[src/rtl/uart_program_loader.sv]
// Serial program loader: receives 8N1 UART bytes, packs them little-endian into
// 32-bit words and strobes each word out with a word-aligned byte address.
module uart_program_loader #(
    parameter int CLKS_PER_BIT = 868,
    parameter int MEM_BYTES    = 4096,
    parameter int TIMEOUT_BITS = 32
) (
    input  logic        clk,
    input  logic        reset_n,
    input  logic        io_rx,
    output logic        data_valid,
    output logic [31:0] data_out,
    output logic [31:0] byte_address,
    output logic        frame_error
);

    localparam int CNT_W  = $clog2(CLKS_PER_BIT + 1);
    localparam int ADDR_W = $clog2(MEM_BYTES);
    localparam logic [CNT_W-1:0] HALF_LAST    = CNT_W'(CLKS_PER_BIT / 2 - 1);
    localparam logic [CNT_W-1:0] BIT_LAST     = CNT_W'(CLKS_PER_BIT - 1);
    localparam logic [31:0]      TIMEOUT_LAST = 32'(TIMEOUT_BITS * CLKS_PER_BIT - 1);

    typedef enum logic [2:0] {
        ST_IDLE    = 3'd0,
        ST_START   = 3'd1,
        ST_DATA    = 3'd2,
        ST_STOP    = 3'd3,
        ST_RECOVER = 3'd4
    } state_t;

    logic              rx_meta_r;
    logic              rx_sync_r;
    state_t            state_r;
    state_t            state_next_s;
    logic [CNT_W-1:0]  clk_cnt_r;
    logic [CNT_W-1:0]  clk_cnt_next_s;
    logic [2:0]        bit_idx_r;
    logic [2:0]        bit_idx_next_s;
    logic [7:0]        shift_r;
    logic [7:0]        shift_next_s;
    logic              byte_ok_s;
    logic              byte_bad_s;
    logic [1:0]        byte_cnt_r;
    logic [23:0]       word_r;
    logic [31:0]       idle_cnt_r;
    logic [ADDR_W-1:0] wr_addr_r;
    logic              data_valid_r;
    logic              frame_error_r;
    logic [31:0]       data_out_r;
    logic [31:0]       byte_address_r;

    // Two-flop synchronizer for the asynchronous serial line (idles high).
    always_ff @(posedge clk or negedge reset_n) begin
        if (!reset_n) begin
            rx_meta_r <= 1'b1;
            rx_sync_r <= 1'b1;
        end else begin
            rx_meta_r <= io_rx;
            rx_sync_r <= rx_meta_r;
        end
    end

    // Receiver state register with bit timer, bit index and shift register.
    always_ff @(posedge clk or negedge reset_n) begin
        if (!reset_n) begin
            state_r   <= ST_IDLE;
            clk_cnt_r <= '0;
            bit_idx_r <= 3'd0;
            shift_r   <= 8'd0;
        end else begin
            state_r   <= state_next_s;
            clk_cnt_r <= clk_cnt_next_s;
            bit_idx_r <= bit_idx_next_s;
            shift_r   <= shift_next_s;
        end
    end

    // Receiver next-state logic; all samples are taken at mid-bit.
    always_comb begin
        state_next_s   = state_r;
        clk_cnt_next_s = clk_cnt_r;
        bit_idx_next_s = bit_idx_r;
        shift_next_s   = shift_r;
        byte_ok_s      = 1'b0;
        byte_bad_s     = 1'b0;
        case (state_r)
            ST_IDLE: begin
                clk_cnt_next_s = '0;
                if (!rx_sync_r) begin
                    state_next_s = ST_START;
                end else begin
                    state_next_s = ST_IDLE;
                end
            end
            ST_START: begin
                if (clk_cnt_r == HALF_LAST) begin
                    clk_cnt_next_s = '0;
                    bit_idx_next_s = 3'd0;
                    if (!rx_sync_r) begin
                        state_next_s = ST_DATA;
                    end else begin
                        state_next_s = ST_IDLE;
                    end
                end else begin
                    clk_cnt_next_s = clk_cnt_r + CNT_W'(1);
                end
            end
            ST_DATA: begin
                if (clk_cnt_r == BIT_LAST) begin
                    clk_cnt_next_s = '0;
                    shift_next_s   = {rx_sync_r, shift_r[7:1]};
                    if (bit_idx_r == 3'd7) begin
                        state_next_s = ST_STOP;
                    end else begin
                        bit_idx_next_s = bit_idx_r + 3'd1;
                    end
                end else begin
                    clk_cnt_next_s = clk_cnt_r + CNT_W'(1);
                end
            end
            ST_STOP: begin
                if (clk_cnt_r == BIT_LAST) begin
                    clk_cnt_next_s = '0;
                    if (rx_sync_r) begin
                        byte_ok_s    = 1'b1;
                        state_next_s = ST_IDLE;
                    end else begin
                        byte_bad_s   = 1'b1;
                        state_next_s = ST_RECOVER;
                    end
                end else begin
                    clk_cnt_next_s = clk_cnt_r + CNT_W'(1);
                end
            end
            ST_RECOVER: begin
                clk_cnt_next_s = '0;
                if (rx_sync_r) begin
                    state_next_s = ST_IDLE;
                end else begin
                    state_next_s = ST_RECOVER;
                end
            end
            default: begin
                state_next_s   = ST_IDLE;
                clk_cnt_next_s = '0;
            end
        endcase
    end

    // Word assembly, address generation, partial-word timeout and output strobes.
    always_ff @(posedge clk or negedge reset_n) begin
        if (!reset_n) begin
            byte_cnt_r     <= 2'd0;
            word_r         <= 24'd0;
            idle_cnt_r     <= 32'd0;
            wr_addr_r      <= '0;
            data_valid_r   <= 1'b0;
            frame_error_r  <= 1'b0;
            data_out_r     <= 32'd0;
            byte_address_r <= 32'd0;
        end else begin
            data_valid_r  <= 1'b0;
            frame_error_r <= 1'b0;
            if (byte_bad_s) begin
                byte_cnt_r    <= 2'd0;
                idle_cnt_r    <= 32'd0;
                frame_error_r <= 1'b1;
            end else if (byte_ok_s) begin
                idle_cnt_r <= 32'd0;
                case (byte_cnt_r)
                    2'd0: word_r[7:0]   <= shift_r;
                    2'd1: word_r[15:8]  <= shift_r;
                    2'd2: word_r[23:16] <= shift_r;
                    default: begin
                        data_out_r     <= {shift_r, word_r};
                        byte_address_r <= {{(32 - ADDR_W){1'b0}}, wr_addr_r};
                        data_valid_r   <= 1'b1;
                        wr_addr_r      <= wr_addr_r + ADDR_W'(4);
                    end
                endcase
                byte_cnt_r <= byte_cnt_r + 2'd1;
            end else if (state_r == ST_IDLE && byte_cnt_r != 2'd0) begin
                // A stalled partial word is dropped; the address does not move.
                if (idle_cnt_r == TIMEOUT_LAST) begin
                    byte_cnt_r <= 2'd0;
                    idle_cnt_r <= 32'd0;
                end else begin
                    idle_cnt_r <= idle_cnt_r + 32'd1;
                end
            end else begin
                idle_cnt_r <= 32'd0;
            end
        end
    end

    assign data_valid   = data_valid_r;
    assign frame_error  = frame_error_r;
    assign data_out     = data_out_r;
    assign byte_address = byte_address_r;

endmodule

[config.mk]
export PLATFORM = ihp-sg13g2
export DESIGN_NAME = uart_program_loader
export DESIGN_NICKNAME = d
export VERILOG_FILES = /design/src/rtl/uart_program_loader.sv
export SDC_FILE = /design/constraint.sdc
export NUM_CORES = 1
export LEC_CHECK = 0
export BUFFER_PORTS_ARGS = -buffer_cell sg13g2_buf_2
export CAP_MARGIN = 0
export CELL_PAD_IN_SITES_DETAIL_PLACEMENT = 1
export CELL_PAD_IN_SITES_GLOBAL_PLACEMENT = 1
export CORE_ASPECT_RATIO = 1.5
export CORE_MARGIN = 22
export CORE_UTILIZATION = 49
export DETAILED_ROUTE_END_ITERATION = 7
export PLACE_DENSITY = 0.81
export SLEW_MARGIN = 20
export SYNTH_ARGS = -nofsm -noshare
export SYNTH_HDL_FRONTEND = slang
export SYNTH_SLANG_ARGS = --single-unit
export TNS_END_PERCENT = 10
[constraint.sdc]
create_clock -name clk -period 1.7 [get_ports clk]
set_clock_uncertainty 0.15 [all_clocks]
set_input_delay 0.085 -clock clk [delete_from_list [all_inputs] [get_ports clk]]
set_output_delay 0.085 -clock clk [all_outputs]
set_load 0.01 [all_outputs]
After elaboration in Yosys (flattened, before gate mapping)
Cells that the tools add are included.
{"block": "classes", "add_sub_neg": 5, "mux": 33, "n_eq_ne": 15, "n_reduce_logical": 17, "bitwise_logic": 2}
{"cell": "$mux 32", "n": 4}
{"cell": "$add 32x1->32 const B", "n": 1}
{"cell": "$eq 32x15->1 const B", "n": 1}
{"cell": "$mux 3", "n": 8}
{"cell": "$mux 10", "n": 2}
{"cell": "$pmux 10 s2", "n": 1}
{"cell": "$pmux 3 s5", "n": 1}
{"cell": "$add 12x3->12 const B", "n": 1}
{"cell": "$reduce_and 3->1", "n": 4}
{"cell": "$mux 1", "n": 11}
{"cell": "$add 10x1->10 const B", "n": 1}
{"cell": "$eq 10x10->1 const B", "n": 1}
{"cell": "$eq 10x9->1 const B", "n": 1}
{"cell": "$mux 2", "n": 5}
{"cell": "$ne 2x2->1 const B", "n": 5}
{"cell": "$reduce_and 4->1", "n": 2}
{"cell": "$eq 3x2->1 const B", "n": 2}
{"cell": "$eq 3x3->1 const B", "n": 2}
{"cell": "$pmux 3 s2", "n": 1}
{"cell": "$reduce_bool 3->1", "n": 2}
{"cell": "$reduce_and 2->1", "n": 2}
{"cell": "$reduce_bool 2->1", "n": 2}
{"cell": "$add 3x1->3 const B", "n": 1}
{"cell": "$eq 3x1->1 const B", "n": 1}
{"cell": "9 further kinds", "n": 10}
{"block": "totals", "elab_cells": 88, "register_bits": 142, "in_bits": 3, "out_inout_bits": 66}

Longest topological paths before layout
Gate-level depths: netlist of the first run.
{"block": "depth", "depth_word": 5, "mapped_depth": 9}

Worst setup path before layout of the first run
Ideal clock, no wire load.
{"block": "synth_timing", "path_kind": "reg2reg", "from": "reg clk_cnt_r[1]", "to": "reg word_r[17]", "setup_time_ns": 0.122, "path_stages_with_launch": 9, "arrival_ns": 1.172, "path_buffers": 3, "required_time_ns": 1.428, "slack_ns": 0.256, "path_cell_list": "dfrbpq_1 buf_8 nor2b_2 and4_1 buf_8 nand4_1 nor4_2 buf_8 mux2_1"}
{"block": "synth_between", "elab_chain_len": 5}
{"element": "from (decl)", "line_no": "35", "rtl": "logic [CNT_W-1:0] clk_cnt_r;"}
{"element": "from (signal assigned)", "line_no": "72", "rtl": "clk_cnt_r <= clk_cnt_next_s;"}
{"element": "$eq 10x10->1 *", "line_no": "122", "rtl": "if (clk_cnt_r == BIT_LAST) begin"}
{"element": "$mux 1", "line_no": "122"}
{"element": "$mux 1", "line_no": "86", "rtl": "case (state_r)"}
{"element": "$not 1->1 (no line)"}
{"element": "$reduce_and 3->1 (no line) *"}
{"element": "to (signal assigned)", "line_no": "173", "rtl": "2'd2: word_r[23:16] <= shift_r;"}
{"element": "to (decl)", "line_no": "44", "rtl": "logic [23:0] word_r;"}
Mark *: on every way between the ends. The rest lies on a longest branch, timed or not.
A chain may end at the register's enable or synchronous reset.

Final worst setup path of the first run
{"block": "layout_timing", "from": "reg clk_cnt_r[9]", "to": "reg wr_addr_r[5]"}
{"block": "layout_between", "elab_chain_len": 5}
{"element": "$eq 10x10->1 *", "line_no": "122"}
{"element": "$mux 1", "line_no": "122"}
{"element": "$mux 1", "line_no": "86"}
{"element": "$not 1->1 (no line)"}
{"element": "$reduce_and 3->1 (no line) *"}
{"element": "to (signal assigned)", "line_no": "178", "rtl": "wr_addr_r <= wr_addr_r + ADDR_W'(4);"}
{"element": "to (decl)", "line_no": "46", "rtl": "logic [ADDR_W-1:0] wr_addr_r;"}
Marked as above.

==> results_dict.tcl, run 1 <==
set metrics [dict create \
    cp.arrival_ns 1.75 \
    peakVddDrop_mv 11.8 \
    root_buffer "buf_8" \
    cts_tree "done" \
    port_buffers 46 \
    num_io_pins 69 \
    initial_utilization 0.504 \
    place_inst 585 \
    grt_pass1_wl_mm 33.1 \
    max_slew_margin 0.862 \
    failed_checks "fanout limit" \
    fmax_mhz 601 \
    stdcell_area_mm2 0.0133 \
    period_minus_slack_ns 1.66 \
    synth_common_cells "dfrbpq_1 (138), mux2_1 (72), nor2_1 (45)" \
    yosysSeqAreaShare 0.599 \
    power.leakage_nw 605 \
    synth-seq-cells 138 \
    busiest_layer "Metal2" \
    required_ns 1.78 \
    dp_hpwl_mm 13.9 \
    drv_slew 0 \
    cts.sink_count 138 \
    hold_class "reg2reg" \
    synth_cell_types 33 \
    synth_top_area_cell "dfrbpq_1" \
    crit_fanout 8 \
    yosysMostFrequentCell "dfrbpq_1" \
    max-cap-violations 0 \
    wirelength_mm 21.5 \
    synth_top_area_frac 0.599 \
    die_area_mm2 0.0386 \
    outcome "finished, violations left" \
    numCtsBuffers 49 \
    synth.top_cells.by_area "dfrbpq_1 (60%), mux2_1 (12%), xor2_1 (3.5%), nor2_1 (2.9%), xnor2_1 (2.8%)" \
    die_h_um 230 \
    drive_gt1_frac 0.178 \
    wire_per_inst_um 33.1 \
    diodes 0 \
    drv_fanout 1 \
    setup_viol 0 \
    grtUsagemetal4 0.00382 \
    grt_use_metal2 0.220 \
    clkTransAtPathRegs_ns 0.02 \
    ys.flop_type "dfrbpq_1" \
    grt_overflow 0 \
    drt-pass1-iter-count 4 \
    track_usage 0.0768 \
    clockBufferDepth 3 \
    antenna_found_initial 0 \
    worstSetupPathType "reg2reg" \
    drtIter0Drc 213 \
    hold_viol 0 \
    h-tree-depth 5 \
    via_per_inst 6.54 \
    area.growth.synth_to_final_pct 17.6 \
    ant_nets 0 \
    vias 4250 \
    clk_latency_ns 0.37 \
    final_nets 645 \
    gp_congestion 0.539 \
    core_mm2 0.0224 \
    use_metal3 0.0993 \
    fillers 1298 \
    taps 0 \
    p_per_area_mw_per_mm2 656 \
    final_cells 650 \
    route.detailed.drc 0 \
    syn-cell-area_mm2 0.0113 \
    grt_max_degree 17 \
    tightest_slew_ns 0.345 \
    die_w_um 168 \
    grt_pass1_vias 4418 \
    netlist_instances 517 \
    critical_path.endpoint_type "flop" \
    cp-start-kind "flop" \
    fin_crit_sh 0.979 \
    rows 48 \
    yosys_warnings 1 \
    synth_area_per_cell_um2 21.8 \
    place_area_mm2 0.0116 \
]
## power by group
group	switching [mW]	total, mW	internal (mW)
Combinational	0.148	0.221	0.0726
Clock	1.20	4.01	2.80
Sequential	0.0257	4.47	4.45
## sequential cells by signal, indices dropped and copies added (netlist names)
register,cells
data_valid,1
frame_error,1
rx_sync_r,1
bit_idx_r,3
byte_cnt_r,2
byte_address,10
clk_cnt_r,10
idle_cnt_r,32
rx_meta_r,1
shift_r,8
word_r,24
state_r,3
data_out,32
wr_addr_r,10
## what timing repair did
action / CTS / global route
setup buffers: 0 / 4
endpoints found under the setup margin: 0 / 31
gates resized for setup: 0 / 5
endpoints found under the hold margin: 2 / 0
hold buffers: 2 / 0
## routing by layer
metal / wire length (um) / share of wire
Metal3: 8020 / 0.37
Metal4: 782 / 0.036
Metal5: 0 / 0
Metal2: 12700 / 0.59
## final timing paths
kind,startpoint,endpoint,slack [ns],cells after the start
max,clk_cnt_r[9]$_DFF_PN0_,wr_addr_r[5]$_DFFE_PN0P_,0.04,7
min,rx_meta_r$_DFF_PN1_,rx_sync_r$_DFF_PN1_,0.04,0
max reg2reg,clk_cnt_r[9]$_DFF_PN0_,wr_addr_r[5]$_DFFE_PN0P_,0.04,7
min reg2reg,rx_meta_r$_DFF_PN1_,rx_sync_r$_DFF_PN1_,0.04,0
max in group asynchronous,reset_n,wr_addr_r[2]$_DFFE_PN0P_,0.67,4
min in group asynchronous,reset_n,clk_cnt_r[3]$_DFF_PN0_,0.18,2
## layout by cell type (no fill, tap or decap), types with 2 or more instances in the layout
| master | Yosys | final |
|---|---|---|
| dfrbpq_1 | 138 | 138 |
| mux2_1 | 72 | 72 |
| buf_2 | 6 | 55 |
| nor2_1 | 45 | 45 |
| buf_1 | 26 | 44 |
| buf_8 | 12 | 33 |
| nand4_1 | 27 | 27 |
| xor2_1 | 27 | 27 |
| nand2_1 | 23 | 23 |
| inv_1 | 12 | 22 |
| nand3_1 | 22 | 22 |
| xnor2_1 | 22 | 22 |
| tielo | 1 | 22 |
| buf_16 | 0 | 16 |
| o21ai_1 | 13 | 13 |
| and2_1 | 13 | 12 |
| nor3_1 | 10 | 10 |
| nor4_1 | 6 | 6 |
| and4_1 | 6 | 5 |
| a21oi_1 | 5 | 5 |
| nor2b_1 | 4 | 3 |
| nor2b_2 | 2 | 3 |
| or2_1 | 3 | 3 |
| buf_4 | 7 | 3 |
| and4_2 | 1 | 2 |
| nand2b_1 | 2 | 2 |
| and3_1 | 2 | 2 |
| or4_1 | 2 | 2 |
| nand3b_1 | 2 | 2 |
| nor4_2 | 2 | 2 |
| dlygate4sd3_1 | 0 | 2 |
## critical path, stage by stage (launching register included)
cell	delay, ns
dfrbpq_1	0.22
nor2b_1	0.12
and4_2	0.24
buf_1	0.11
and4_2	0.23
buf_4	0.14
nand4_1	0.15
xnor2_1	0.15
## through the flow
step           total power [mW]  utilization  worst slack, ns  hold WS (ns)  TNS, ns
6_report                   8.70        0.593           0.0364        0.0445        0
5_1_grt                    8.92        0.593          -0.0103        0.0390  -0.0222
4_1_cts                    8.72        0.591          0.00985        0.0345        0
3_5_place_dp               4.71        0.520            0.129        0.0390        0
3_3_place_gp               4.71        0.520            0.185        0.0370        0
2_1_floorplan              4.68            -            0.256       -0.0142        0
## cell type report
type / count / area [um2] / share of cell area
clock buffers: 49 / 1500 / 0.113
clock inverters: 10 / 54.4 / 0.00410
inverters: 12 / 65.3 / 0.00492
multi-input cells: 315 / 3830 / 0.289
flip-flops and latches: 138 / 6760 / 0.510
tie cells: 22 / 160 / 0.0120
repair buffers: 104 / 894 / 0.0674
## kinds of logic (layout without fill, tap and decap cells)
logic type | count (synthesis) | after routing | share of synthesized area
AO/OA/AOI/OAI | 20 | 20 | 0.0166
XOR/XNOR | 49 | 49 | 0.0630
buffers and inverters | 63 | 175 | 0.0614
flip-flops | 138 | 138 | 0.599
multiplexers | 72 | 72 | 0.116
other | 1 | 22 | 0.000643
AND/OR/NAND/NOR | 174 | 174 | 0.143
Power figures use the tool's default switching activity.
==> run 2, diff against run 1 <==
--- a/config.mk
+++ b/config.mk
@@ -14,6 +14,7 @@
 export CORE_UTILIZATION = 49
 export DETAILED_ROUTE_END_ITERATION = 7
 export PLACE_DENSITY = 0.81
+export RECOVER_POWER = 50
 export SLEW_MARGIN = 20
 export SYNTH_ARGS = -nofsm -noshare
 export SYNTH_HDL_FRONTEND = slang
==> results_dict.tcl, run 2 (synthesis results as in run 1) <==
set metrics [dict create \
    outcome "finished, violations left" \
    failed_checks "fanout limit" \
    cp-start-kind "flop" \
    power.leakage_nw 604 \
    final_cells 650 \
    port_buffers 46 \
    cts_tree "done" \
    grt_pass1_vias 4418 \
    diodes 0 \
    busiest_layer "Metal2" \
    die_area_mm2 0.0386 \
    h-tree-depth 5 \
    layout_common_cells "dfrbpq_1 (138), buf_1 (89), mux2_1 (72), nor2_1 (45), buf_8 (33)" \
    drv_fanout 1 \
    drtIter0Drc 218 \
    setup_viol 0 \
    drive_gt1_frac 0.109 \
    p_per_area_mw_per_mm2 660 \
    numCtsBuffers 49 \
    crit_fanout 8 \
    layout_commonest_cell "dfrbpq_1" \
    die_h_um 230 \
    die_w_um 168 \
    power.clock.fraction 0.461 \
    setup_slack_ns 0.0438 \
    period_minus_slack_ns 1.66 \
    via_per_inst 6.54 \
    hold_class "in2reg" \
    hold_viol 0 \
    grtUsagemetal4 0.00382 \
    vias 4249 \
    peakVddDrop_mv 11.8 \
    dp_hpwl_mm 13.9 \
    critical_path.endpoint_type "flop" \
    finalCoreUtilization 0.589 \
    drt-pass1-iter-count 5 \
    grt_pass1_wl_mm 33.1 \
    final_nets 645 \
    pwr-share-seq 0.514 \
    tightest_slew_ns 0.349 \
    cp.arrival_ns 1.74 \
    wire_per_inst_um 33.0 \
    ant_nets 0 \
    clkTransAtPathRegs_ns 0.02 \
    drv_slew 0 \
    root_buffer "buf_8" \
    track_usage 0.0768 \
    fmax_mhz 604 \
    fin_crit_sh 0.974 \
    required_ns 1.78 \
    initial_utilization 0.504 \
    clk_latency_ns 0.37 \
    grt_overflow 0 \
    cts.sink_count 138 \
    core_mm2 0.0224 \
    grt_max_degree 17 \
    place_inst 585 \
    wirelength_mm 21.5 \
    rows 48 \
    switching_share 0.158 \
    comb_power_share 0.025 \
    antenna_found_initial 0 \
    use_metal3 0.0993 \
    clockBufferDepth 3 \
    rr_startpoint "clk_cnt_r[9]$_DFF_PN0_" \
    fin_setup_tns_ns 0 \
    area.growth.synth_to_final_pct 16.9 \
    worstHoldStart "io_rx" \
    worstSetupPathType "reg2reg" \
    max_slew_margin 0.861 \
    grt_use_metal2 0.220 \
    finalPower_mw 8.70 \
    p_int_mw 7.32 \
    num_io_pins 69 \
    taps 0 \
    max-cap-violations 0 \
    netSwitchingPower_mw 1.38 \
    route.detailed.drc 0 \
    crit_start "clk_cnt_r[9]$_DFF_PN0_" \
    dp_slack_ns 0.129 \
    gp_congestion 0.539 \
]
run 2: layer usage:
layer,wire length (um),part of all wire
Metal5,0,0
Metal4,745,0.035
Metal3,7970,0.37
Metal2,12700,0.59
run 2: worst paths after layout:
| path | to | slack, ns | cells past startpoint |
|---|---|---|---|
| max in group asynchronous | wr_addr_r[2]$_DFFE_PN0P_ | 0.61 | 4 |
| worst max-delay path | wr_addr_r[5]$_DFFE_PN0P_ | 0.04 | 7 |
| worst min register to register | rx_sync_r$_DFF_PN1_ | 0.04 | 0 |
| worst min-delay path | rx_meta_r$_DFF_PN1_ | 0.04 | 3 |
| worst max register to register | wr_addr_r[5]$_DFFE_PN0P_ | 0.04 | 7 |
| min in group asynchronous | clk_cnt_r[3]$_DFF_PN0_ | 0.24 | 2 |
run 2: power by group through the flow:
stage          Combinational (mW)  Clock, mW  Sequential, mW
3_5_place_dp                0.206          0            4.51
5_1_grt                     0.245       4.20            4.47
3_3_place_gp                0.202          0            4.50
2_1_floorplan               0.177          0            4.50
4_1_cts                     0.214       4.04            4.47
6_report                    0.220       4.01            4.47
run 2: what timing repair did:
action,in CTS,in global routing
setup buffers,0,4
hold buffers,2,0
resized for setup,0,5
setup endpoints to repair,0,31
hold endpoints to repair,2,0
run 2: final cells by class:
cell class	count	area (um2)
Clock buffer	49	1500
Tie cell	22	160
Sequential cell	138	6760
Fill cell	1318	9200
Clock inverter	10	54.4
Timing Repair Buffer	104	813
Inverter	12	65.3
Multi-Input combinational cell	315	3830
run 2: critical path, stage by stage (launching register included):
cell      delay [ns]
dfrbpq_1        0.22
nor2b_1         0.12
and4_2          0.24
buf_1           0.11
and4_2          0.23
buf_4           0.14
nand4_1         0.15
xnor2_1         0.15
run 2: metrics by stage:
stage / hold slack, ns / area [um2]
finish: 0.0436 / 13200
global route: 0.0390 / 13200
floorplan: -0.0142 / 11400
detailed placement: 0.0390 / 11600
global placement: 0.0370 / 11600
CTS: 0.0345 / 13200
